[config.mk]
export PLATFORM = asap7
export DESIGN_NAME = rata_lmt_sequencer
export DESIGN_NICKNAME = d
export VERILOG_FILES = /design/src/rtl/rata_pkg.sv /design/src/rtl/rata_ts_counter.sv /design/src/rtl/rata_lmt_sequencer.sv
export SDC_FILE = /design/constraint.sdc
export NUM_CORES = 1
export LEC_CHECK = 0
export BUFFER_PORTS_ARGS = -buffer_cell BUFx2_ASAP7_75t_R
export CAP_MARGIN = 20
export CORE_MARGIN = 1.5
export CORE_UTILIZATION = 40
export CORNER = BC
export CTS_BUF_LIST = BUFx8_ASAP7_75t_R
export DETAILED_ROUTE_END_ITERATION = 8
export GPL_ROUTABILITY_DRIVEN = 1
export PLACE_DENSITY = 0.67
export REMOVE_ABC_BUFFERS = 1
export SYNTH_ARGS = -nofsm -noshare
export SYNTH_HDL_FRONTEND = slang
export SYNTH_HIERARCHICAL = 1
export SYNTH_MINIMUM_KEEP_SIZE = 0
export SYNTH_SLANG_ARGS = --single-unit
[constraint.sdc]
# times in ps, capacitances in fF
create_clock -name clk -period 207 [get_ports clk]
set_input_delay 20.7 -clock clk [delete_from_list [all_inputs] [get_ports clk]]
set_output_delay 20.7 -clock clk [all_outputs]
set_load 1 [all_outputs]
[src/rtl/rata_pkg.sv]
// -----------------------------------------------------------------------------
// rata_pkg
//   Shared definitions for the RATA_B LMT sequencer: default data/address
//   widths, the LMT word address, the read timeout and the FSM state encoding.
// -----------------------------------------------------------------------------
package rata_pkg;

    localparam int         RATA_TW       = 32;
    localparam int         RATA_AW       = 8;
    localparam logic [7:0] RATA_LMT_ADDR = 8'h00;
    localparam int         RATA_TIMEOUT  = 15;

    typedef enum logic [2:0] {
        ST_IDLE  = 3'd0,
        ST_WR    = 3'd1,
        ST_RD    = 3'd2,
        ST_RWAIT = 3'd3,
        ST_RESP  = 3'd4,
        ST_HALT  = 3'd5
    } rata_seq_state_t;

endpackage

[src/rtl/rata_ts_counter.sv]
// -----------------------------------------------------------------------------
// rata_ts_counter
//   Free-running TW-bit timestamp. Increments every cycle and wraps from
//   2^TW-1 to 0. Only rst_n clears it.
// Ports
//   clk    in  1   clock
//   rst_n  in  1   asynchronous active-low reset
//   ts     out TW  current timestamp
// -----------------------------------------------------------------------------
module rata_ts_counter #(
    parameter int TW = 32
) (
    input  logic          clk,
    input  logic          rst_n,
    output logic [TW-1:0] ts
);

    always_ff @(posedge clk or negedge rst_n) begin
        if (!rst_n) ts <= '0;
        else        ts <= ts + TW'(1);
    end

endmodule

[src/rtl/rata_lmt_sequencer.sv]
// -----------------------------------------------------------------------------
// rata_lmt_sequencer
//   Serialises every access to the LMT word for the RATA_B monitor. A rising
//   edge on up_lmt stamps the current timestamp into LMT memory; a verifier
//   attestation request reads LMT back and returns it with att_ack. While
//   rata_reset is high all memory traffic stops and in-flight work is dropped.
// Ports
//   clk, rst_n             clock, asynchronous active-low reset
//   up_lmt                 LMT update request (rising edge)
//   rata_reset             monitor reset level, aborts and holds the sequencer
//   att_req/att_ack        verifier request level / one-cycle response strobe
//   att_lmt/att_err/att_stale  response data and qualifiers
//   mem_req/we/addr/wdata  single-port memory request, held until mem_gnt
//   mem_gnt/rvalid/rdata   memory grant and read return
//   ts                     free-running timestamp
//   busy                   sequencer not idle
// -----------------------------------------------------------------------------
module rata_lmt_sequencer
    import rata_pkg::*;
#(
    parameter int          TW       = RATA_TW,
    parameter int          AW       = RATA_AW,
    parameter logic [AW-1:0] LMT_ADDR = AW'(RATA_LMT_ADDR),
    parameter int          TIMEOUT  = RATA_TIMEOUT
) (
    input  logic          clk,
    input  logic          rst_n,
    input  logic          up_lmt,
    input  logic          rata_reset,
    input  logic          att_req,
    output logic          att_ack,
    output logic [TW-1:0] att_lmt,
    output logic          att_err,
    output logic          att_stale,
    output logic          mem_req,
    output logic          mem_we,
    output logic [AW-1:0] mem_addr,
    output logic [TW-1:0] mem_wdata,
    input  logic          mem_gnt,
    input  logic          mem_rvalid,
    input  logic [TW-1:0] mem_rdata,
    output logic [TW-1:0] ts,
    output logic          busy
);

    localparam int CW = $clog2(TIMEOUT + 1);

    rata_seq_state_t state, state_nxt;
    logic            up_lmt_q;
    logic            upd_pend;
    logic [TW-1:0]   stamp;
    logic [CW-1:0]   tcnt;
    logic            lmt_edge;
    logic            rd_timeout;

    rata_ts_counter #(.TW(TW)) u_ts (
        .clk   (clk),
        .rst_n (rst_n),
        .ts    (ts)
    );

    assign lmt_edge   = up_lmt & ~up_lmt_q;
    assign rd_timeout = (tcnt == CW'(TIMEOUT - 1));

    always_ff @(posedge clk or negedge rst_n) begin
        if (!rst_n) state <= ST_IDLE;
        else        state <= state_nxt;
    end

    always_comb begin
        state_nxt = state;
        unique case (state)
            // An edge seen this cycle becomes upd_pend next cycle; holding off
            // the read for that one cycle keeps a simultaneous update ahead.
            ST_IDLE:  if (upd_pend)                    state_nxt = ST_WR;
                      else if (att_req && !lmt_edge)   state_nxt = ST_RD;
            ST_WR:    if (mem_gnt)                     state_nxt = ST_IDLE;
            ST_RD:    if (mem_gnt)                     state_nxt = ST_RWAIT;
            ST_RWAIT: if (mem_rvalid || rd_timeout)    state_nxt = ST_RESP;
            ST_RESP:                                   state_nxt = ST_IDLE;
            ST_HALT:  if (!rata_reset)                 state_nxt = ST_IDLE;
            default:                                   state_nxt = ST_IDLE;
        endcase
        if (rata_reset) state_nxt = ST_HALT;
    end

    assign mem_req   = (state == ST_WR) || (state == ST_RD);
    assign mem_we    = (state == ST_WR);
    assign mem_addr  = mem_req ? LMT_ADDR : '0;
    assign mem_wdata = (state == ST_WR) ? stamp : '0;
    assign att_ack   = (state == ST_RESP);
    assign att_stale = (state == ST_RESP) && upd_pend;
    assign busy      = (state != ST_IDLE);

    // Edge history keeps tracking during HALT so a level held across the
    // halt is not mistaken for a fresh request on exit.
    always_ff @(posedge clk or negedge rst_n) begin
        if (!rst_n) up_lmt_q <= 1'b0;
        else        up_lmt_q <= up_lmt;
    end

    // Pending writes coalesce: the newest edge owns the stamp, and an edge in
    // the grant cycle keeps the request alive for another write.
    always_ff @(posedge clk or negedge rst_n) begin
        if (!rst_n) begin
            upd_pend <= 1'b0;
            stamp    <= '0;
        end else if (state == ST_HALT) begin
            upd_pend <= 1'b0;
        end else if (lmt_edge) begin
            upd_pend <= 1'b1;
            stamp    <= ts;
        end else if (state == ST_WR && mem_gnt) begin
            upd_pend <= 1'b0;
        end
    end

    always_ff @(posedge clk or negedge rst_n) begin
        if (!rst_n)                              tcnt <= '0;
        else if (state == ST_RD && mem_gnt)      tcnt <= '0;
        else if (state == ST_RWAIT && !mem_rvalid && !rd_timeout)
                                                 tcnt <= tcnt + CW'(1);
    end

    // A read aborted by rata_reset never updates the response registers.
    always_ff @(posedge clk or negedge rst_n) begin
        if (!rst_n) begin
            att_lmt <= '0;
            att_err <= 1'b0;
        end else if (state == ST_RWAIT && !rata_reset) begin
            if (mem_rvalid) begin
                att_lmt <= mem_rdata;
                att_err <= 1'b0;
            end else if (rd_timeout) begin
                att_lmt <= '0;
                att_err <= 1'b1;
            end
        end
    end

endmodule
==> impl_metrics.tcl, run 1 <==
set metrics [dict create \
    die_w_um 16.5 \
    avgViaCountPerCell 6.26 \
    track_usage_pct 7.48 \
    peakVddDrop_mv 4.57 \
    grt_pass1_wl_um 2710 \
    htreeDepth 3 \
    cp_max_fo 7 \
    netlist-cell-type-count 37 \
    gp_congestion 0.542 \
    leakage_nw 47.6 \
    period_share_pct 99.4 \
    finalSetupViolCount 0 \
    routed_wl_um 1700 \
    maxSlewViolCount 0 \
    hold_class "in2async" \
    coreArea_um2 179 \
    nets 817 \
    rsz0062_at_grt "true" \
    period_minus_slack_ps 206 \
    m4_usage_pct 3.03 \
    gr-max-usage-layer "M2" \
    diodes 0 \
    dr_total_vias 5504 \
    drtIter0Drc 183 \
    fin_tns_setup_ps 0 \
    cts_tree "built" \
    grt_max_degree 35 \
    synth_top_area_share_pct 54.8 \
    clock.fmax_mhz 4860 \
    cp_data_required_time_ps 235 \
    crit_buf_inv 1 \
    synthTopCellsByCount "DFFASRHQNx1, INVx1, NOR2x1" \
    cts_buffers 9 \
    slew_headroom_pct 74.5 \
    cap_viol_max_count 0 \
    synthArstFlopShare_pct 100 \
    clk_latency_ps 42 \
    synth.yosys.seq_area_share_pct 54.8 \
    hold_viol 0 \
    yosysWarningCount 33 \
    synth_seq_cells 106 \
    crit_slowest_cell "DFFASRHQNx1" \
    use_m2_pct 17.4 \
    grt_pass1_vias 5110 \
    critPathArrivalTime_ps 234 \
    rows 49 \
    avgSynthCellArea_um2 0.155 \
    synthToLayoutAreaGrowth_pct 31.9 \
    synth.most_common_cell "DFFASRHQNx1" \
    synth_top_cell_by_area "DFFASRHQNx1" \
    slowest_delay_ps 43 \
    fp.dieArea_um2 274 \
    first_pass_iters 4 \
    cts.reportedPaths.clkPinSlew_ps 15 \
    start_util_pct 41.1 \
    grt_overflow_total 0 \
    p_per_area_nw_per_um2 14900 \
    drc 0 \
    crit_type "reg2reg" \
    clockBufferDepth 2 \
    clkSinkCount 106 \
    n_fill_cell 946 \
    gr-usage-m3_pct 14.1 \
    syn_area_um2 73.3 \
    finalPower_mw 1.44 \
    synth_top_flop_cell "DFFASRHQNx1" \
    ios 149 \
    clock_skew_ps 2.86 \
    status "completed" \
    synth.area.top_cells "DFFASRHQNx1, NOR2x1, AO32x1, INVx1, AO21x1" \
    worstMarginPinSlew_ps 81.5 \
    dp.final_hpwl_um 1290 \
    crit_chain "OR5x1 > OR4x2 > BUFx6f > OR3x1 > XNOR2x2" \
    endpoint_kind "register" \
    drive_above_1_share_pct 36.0 \
    cts_root_buf "BUFx8" \
    drtAntennaViolNets 0 \
    cpLargestDelayFamily "simple AND/OR/NAND/NOR gates" \
    post_drt_wl_per_cell_um 1.93 \
    io_buffers 140 \
    die_h_um 16.5 \
    cp-start-kind "register" \
    synth_cells 473 \
]
==> worst paths after layout <==
kind,endpoint,slack [ps],depth (start not counted),from
min in group clk,up_lmt_q,5,3,up_lmt
min,stamp[13],2,2,rst_n
min reg2reg,att_err,42,1,att_err
max reg2reg,u_ts/ts[26],1,5,u_ts/ts[4]
max in group asynchronous,u_ts/ts[13],142,3,rst_n
max,u_ts/ts[26],1,5,u_ts/ts[4]
==> state kept, by name, summed over array words and instances, names as in the netlist <==
| signal | count |
|---|---|
| u_ts/ts | 32 |
| stamp | 32 |
| state | 3 |
| upd_pend | 1 |
| att_lmt | 32 |
| tcnt | 4 |
| att_err | 1 |
| up_lmt_q | 1 |
==> metrics by stage <==
step           hold slack, ps  worst slack [ps]  cells  util [%]  cell area (µm²)
2_1_floorplan            3.80             -31.3    549         -             74.9
3_3_place_gp             23.9              4.53    820      51.0             91.1
3_5_place_dp             24.4              2.59    820      51.0             91.1
4_1_cts                 0.214             -1.51    873      53.8             96.0
5_1_grt                 0.241             -2.83    879      54.2             96.8
6_report                 1.73              1.27    879      54.2             96.8
==> report_power, final <==
| group | internal [mW] | switching [mW] |
|---|---|---|
| clock | 0.223 | 0.241 |
| sequential | 0.591 | 0.0362 |
| combinational | 0.168 | 0.183 |
| total | 0.982 | 0.460 |
==> metal layers <==
metal,share of wire [%],routed length [µm]
M2,39,660
M3,48,808
M4,10,170
M5,3.3,56
M6,0,0
M7,0,0
==> layout by cell type, fill, tap and decap left out, types with 2 or more instances in the layout <==
cell type	count
BUFx2	176
DFFASRHQNx1	106
TIEHIx1	106
INVx1	80
NOR2x1	64
BUFx3	36
AO21x1	35
AO32x1	33
OR3x1	17
XNOR2x2	15
OR4x1	13
AND2x2	12
BUFx8	10
OAI21x1	9
TIELOx1	8
AND3x1	6
OR2x2	6
OR3x4	4
OR5x1	4
BUFx6f	4
XNOR2x1	4
XOR2x2	3
AND4x1	3
NAND2x1	3
OA21x2	3
INVx2	2
OR3x2	2
OA31x2	2
AOI22x1	2
NOR3x1	2
AOI21x1	2
==> worst register-to-register path, stage delays in order, from the launching register on <==
cell	delay, ps
DFFASRHQNx1	43
OR5x1	43
OR4x2	41
BUFx6f	18
OR3x1	25
XNOR2x2	22
==> layout make-up <==
cell class              count  area, µm²  share of cell area (%)
clock inverters             4      0.175                   0.181
flip-flops and latches    106       40.2                    41.5
inverters                  78       3.44                    3.56
tie cells                 114       4.99                    5.15
multi-input cells         251       26.4                    27.3
well taps                  98       2.86                    2.95
repair buffers            218       16.9                    17.5
clock buffers              10       1.75                    1.81
==> cells by family after synthesis <==
kind of cell | count (synthesis) | synth area share [%]
other cells | 3 | 0.179
simple gates | 139 | 17.6
buf+inv | 113 | 9.13
flops | 106 | 54.8
compound gates | 90 | 13.4
xor+xnor | 22 | 4.89
==> repair_timing <==
action | CTS | global route
endpoints found under the setup margin | 34 | 46
pin swaps | 1 | 3
resized for setup | 6 | 5
cloned | 0 | 1
setup buffers | 3 | 4
endpoints found under the hold margin | 52 | 1
hold buffers | 36 | 1
Note: power is estimated with default switching activity, not from simulation.
==> run 2: changes to the inputs <==
SETUP_SLACK_MARGIN = 5.0   (was default)
==> run 2 against run 1 <==
  * Clock-buffer cell count is the same
  * Sequential power is essentially flat
  * Via count grew 0.56%
  * Critical path depth is the same
  * Sequential share of layout area shrank 0.64 points
  * Clock power is essentially flat
  * Die area is the same
==> impl_metrics.tcl, run 2 (same netlist as run 1, synthesis figures left out) <==
set metrics [dict create \
    dr_total_vias 5535 \
    m4_usage_pct 3.01 \
    drtIter0Drc 191 \
    routed_wl_um 1720 \
    n_fill_cell 938 \
    diodes 0 \
    p_int_mw 0.993 \
    gp_congestion 0.542 \
    utilization_pct 55.0 \
    io_buffers 140 \
    p_comb_share_pct 25.4 \
    ios 149 \
    post_drt_wl_per_cell_um 1.95 \
    coreArea_um2 179 \
    clkPwrFrac_pct 31.7 \
    cts_buffers 9 \
    crit_buf_inv 1 \
    p_per_area_nw_per_um2 14900 \
    drive_above_1_share_pct 37.6 \
    grt_pass1_vias 5151 \
    crit_type "reg2reg" \
    track_usage_pct 7.61 \
    worstMarginPinSlew_ps 81.8 \
    fp.dieArea_um2 274 \
    critPathArrivalTime_ps 235 \
    mostFrequentLayoutCell "BUFx2" \
    p_sw_share_pct 32.0 \
    use_m2_pct 17.7 \
    grt_overflow_total 0 \
    period_minus_slack_ps 207 \
    reg_top3 "att_lmt (32), stamp (32), u_ts/ts (32)" \
    clock_skew_ps 2.66 \
    synthToLayoutAreaGrowth_pct 34.0 \
    gr-max-usage-layer "M2" \
    maxSlewViolCount 0 \
    layout_common_cells "BUFx2, DFFASRHQNx1, TIEHIx1" \
    drtAntennaViolNets 0 \
    cap_viol_max_count 0 \
    cp_max_fo 7 \
    finalSetupViolCount 0 \
    grt_max_degree 35 \
    leakage_nw 49.5 \
    first_pass_iters 3 \
    crit_slowest_cell "DFFASRHQNx1" \
    slowest_delay_ps 43 \
    die_h_um 16.5 \
    clockBufferDepth 2 \
    cts.reportedPaths.clkPinSlew_ps 14 \
    avgViaCountPerCell 6.27 \
    power_switching_mw 0.467 \
    rsz0062_at_grt "true" \
    place_area_um2 91.1 \
    p_seq_share_pct 42.9 \
    gr-usage-m3_pct 14.5 \
    slew_headroom_pct 74.4 \
    cp_data_required_time_ps 235 \
    drc 0 \
    rows 49 \
    cpLargestDelayFamily "simple AND/OR/NAND/NOR gates" \
    nets 821 \
    cts_tree "built" \
    hold_viol 0 \
    clkSinkCount 106 \
    crit_chain "OR5x1 > OR4x2 > BUFx6f > OR3x1 > XNOR2x2" \
    period_share_pct 99.9 \
    start_util_pct 41.1 \
    clock.fmax_mhz 4830 \
    endpoint_kind "register" \
    status "completed" \
    grt_pass1_wl_um 2750 \
    cp-start-kind "register" \
    die_w_um 16.5 \
    design_area_um2 98.3 \
    clk_latency_ps 42 \
    fin_tns_setup_ps 0 \
    dp.final_hpwl_um 1290 \
    hold_class "in2async" \
    htreeDepth 3 \
    cts_root_buf "BUFx8" \
    peakVddDrop_mv 4.83 \
]
## run 2: through the flow
step / power (mW) / hold slack [ps] / setup WS (ps) / cells
finish: 1.46 / 1.85 / 0.145 / 883
floorplan: 0.829 / 3.80 / -31.3 / 549
CTS: 1.46 / 0.214 / 1.24 / 878
detailed placement: 0.967 / 24.4 / 2.59 / 820
global placement: 0.961 / 23.9 / 4.53 / 820
global route: 1.52 / 0.241 / -5.46 / 883
## run 2: worst paths after layout
kind	startpoint	endpoint	slack (ps)	depth (start not counted)
worst min register to register	att_err	att_err	42	1
worst max-delay path	u_ts/ts[4]	u_ts/ts[26]	0.1	5
worst max register to register	u_ts/ts[4]	u_ts/ts[26]	0.1	5
min in group clk	rata_reset	state[2]	4	3
max in group asynchronous	rst_n	u_ts/ts[9]	142	3
worst min-delay path	rst_n	stamp[13]	2	2
## run 2: metal layers
metal / vias to the layer above / wire [µm]
M7: - / 0
M2: 3075 / 656
M5: 0 / 58
M1: 2043 / -
M3: 347 / 823
M4: 70 / 183
M6: 0 / 0
## run 2: area by class of cell
type	instances	area (µm²)	share of cell area, %
Sequential cell	106	40.2	40.9
Clock inverter	4	0.175	0.178
Inverter	78	3.44	3.50
Timing Repair Buffer	222	17.9	18.2
Tie cell	114	4.99	5.07
Tap cell	98	2.86	2.91
Multi-Input combinational cell	251	27.0	27.5
Clock buffer	10	1.75	1.78
## run 2: power by group through the flow
stage	combinational [mW]	sequential (mW)	clock, mW
floorplan	0.188	0.641	0
global placement	0.319	0.642	0
CTS	0.361	0.629	0.472
detailed placement	0.324	0.643	0
finish	0.371	0.626	0.463
global route	0.392	0.629	0.495
## run 2: timing repair
action | CTS | global route
setup endpoints to repair | 38 | 76
hold endpoints to repair | 52 | 1
hold buffers | 36 | 1
setup buffers | 5 | 4
cloned | 3 | 0
gates resized for setup | 42 | 9
pin swaps | 4 | 5
==> run 3: changes to the inputs <==
REMOVE_ABC_BUFFERS = default   (was 1)
==> run 3 against run 2 <==
  * The flow now finishes with violations (negative setup slack)
  * Final cell count increased by 0.23%
  * Sequential power about the same
  * Sequential share of layout area decreased by 0.46 points
  * Register-to-register slack about the same
  * Total power increased by 1.7%
  * Combinational power increased by 3%
  * Largest cell class unchanged
==> impl_metrics.tcl, run 3 (same netlist as run 1, synthesis figures left out) <==
set metrics [dict create \
    gr-max-usage-layer "M2" \
    cp-start-kind "register" \
    avgViaCountPerCell 6.15 \
    cts_tree "built" \
    drc 0 \
    nets 822 \
    die_h_um 16.5 \
    grt_overflow_total 0 \
    routed_wl_um 1670 \
    worstReg2RegStart "u_ts/ts[2]" \
    status "complete, but fails checks" \
    cts_root_buf "BUFx8" \
    period_share_pct 101 \
    clock_skew_ps 3.25 \
    p_per_area_nw_per_um2 14900 \
    rsz0062_at_grt "true" \
    io_buffers 140 \
    p_comb_share_pct 25.7 \
    first_pass_iters 4 \
    finalPower_mw 1.48 \
    critPathArrivalTime_ps 188 \
    hold_path_depth 3 \
    ios 149 \
    grt_max_degree 57 \
    rr_worst_depth 5 \
    mostFrequentLayoutCell "BUFx2" \
    maxSlewViolCount 0 \
    post_drt_wl_per_cell_um 1.89 \
    fp.dieArea_um2 274 \
    p_sw_share_pct 32.4 \
    instances_no_fill 885 \
    clockBufferDepth 2 \
    m4_usage_pct 1.86 \
    htreeDepth 3 \
    fin_tns_setup_ps -4.37 \
    design_area_um2 99.4 \
    dp.cells 813 \
    n_fill_cell 917 \
    cts_buffers 9 \
    worst-path-stages 5 \
    leakage_nw 50.7 \
    p_int_mw 1.00 \
    gr-usage-m3_pct 14.7 \
    cap_viol_max_count 0 \
    coreArea_um2 179 \
    cp_max_fo 8 \
    hold_ws_ps 2.79 \
    die_w_um 16.5 \
    clkSinkCount 106 \
    slowest_delay_ps 48 \
    cts.reportedPaths.clkPinSlew_ps 16 \
    clock.fmax_mhz 4800 \
    clk_latency_ps 42 \
    track_usage_pct 7.26 \
    gp_congestion 0.555 \
    grt_pass1_vias 5089 \
    finalSetupViolCount 6 \
    cpLargestDelayFamily "flip-flops" \
    grt_pass1_wl_um 2620 \
    p_seq_share_pct 42.2 \
    layout_common_cells "BUFx2, DFFASRHQNx1, TIEHIx1" \
    drive_above_1_share_pct 39.0 \
    violations "negative setup slack" \
    use_m2_pct 15.6 \
    endpoint_kind "output port" \
    power_switching_mw 0.481 \
    crit_start "state[1]" \
    worst_slack_ps -1.20 \
    dp.final_hpwl_um 1200 \
    peakVddDrop_mv 4.99 \
    hold_class "in2reg" \
    diodes 0 \
    worstMarginPinSlew_ps 82.0 \
    place_area_um2 90.9 \
    rows 49 \
    crit_slowest_cell "DFFASRHQNx1" \
    period_minus_slack_ps 208 \
    rrSetupSlack_ps 0.3 \
    cp_data_required_time_ps 186 \
    crit_chain "INVx2 > OR3x2 > BUFx6f > NOR2x1 > BUFx3" \
    slew_headroom_pct 74.4 \
    start_util_pct 41.1 \
    crit_type "reg2out" \
    critPathCapture "mem_wdata[23]" \
    hold_viol 0 \
    reg_top3 "att_lmt (32), stamp (32), u_ts/ts (32)" \
    synthToLayoutAreaGrowth_pct 35.5 \
    drtIter0Drc 100 \
    drtAntennaViolNets 0 \
    rr_endpoint "u_ts/ts[26]" \
    dr_total_vias 5447 \
    crit_buf_inv 3 \
    clkPwrFrac_pct 32.1 \
]
## run 3: cell type report
| cell class | instances | area (µm²) | share of cell area (%) |
|---|---|---|---|
| Clock inverter | 5 | 0.277 | 0.279 |
| Tie cell | 114 | 4.99 | 5.02 |
| Clock buffer | 10 | 1.75 | 1.76 |
| Multi-Input combinational cell | 252 | 27.5 | 27.7 |
| Tap cell | 98 | 2.86 | 2.87 |
| Sequential cell | 106 | 40.2 | 40.4 |
| Timing Repair Buffer | 222 | 18.4 | 18.5 |
| Inverter | 78 | 3.46 | 3.48 |
## run 3: worst reg2reg max path, stage by stage, from the launching register on
cell and delay [ps]:
DFFASRHQNx1 44, OR5x1 42, OR4x2 42, BUFx6f 19, OR3x1 24, XNOR2x2 22
## run 3: layer usage
| layer | part of all wire, % | wire length (µm) |
|---|---|---|
| M7 | 0 | 0 |
| M6 | 0 | 0 |
| M5 | 5.9 | 99 |
| M4 | 7.3 | 123 |
| M3 | 51 | 847 |
| M2 | 36 | 603 |
## run 3: what timing repair did
item                       4_1_cts  5_1_grt
hold buffers                    36        0
setup buffers                    8        8
setup endpoints to repair       41       76
pin swaps                        3        6
hold endpoints to repair        47        0
cloned                           3        2
resized for setup               37       25
## run 3: worst min path at each step
stage / start / slack [ps] / endpoint
after floorplan: rst_n / 4 / att_err
after global placement: up_lmt / 24 / up_lmt_q
after detailed placement: up_lmt / 24 / up_lmt_q
after CTS: rata_reset / 2 / state[2]
after global routing: up_lmt / 0.5 / up_lmt_q
final: up_lmt / 3 / up_lmt_q
## run 3: metrics by stage
step | worst slack [ps] | util, %
after floorplan | -4.12 | -
after global placement | 0.0597 | 50.9
after detailed placement | -2.02 | 50.9
after CTS | 1.38 | 54.6
after global routing | -9.39 | 55.7
final | -1.20 | 55.7
## run 3: power by group through the flow
stage	clock network, mW	registers [mW]	logic (mW)
floorplan	0	0.636	0.214
global placement	0	0.642	0.316
detailed placement	0	0.644	0.319
CTS	0.483	0.629	0.362
global route	0.505	0.629	0.400
finish	0.477	0.627	0.381
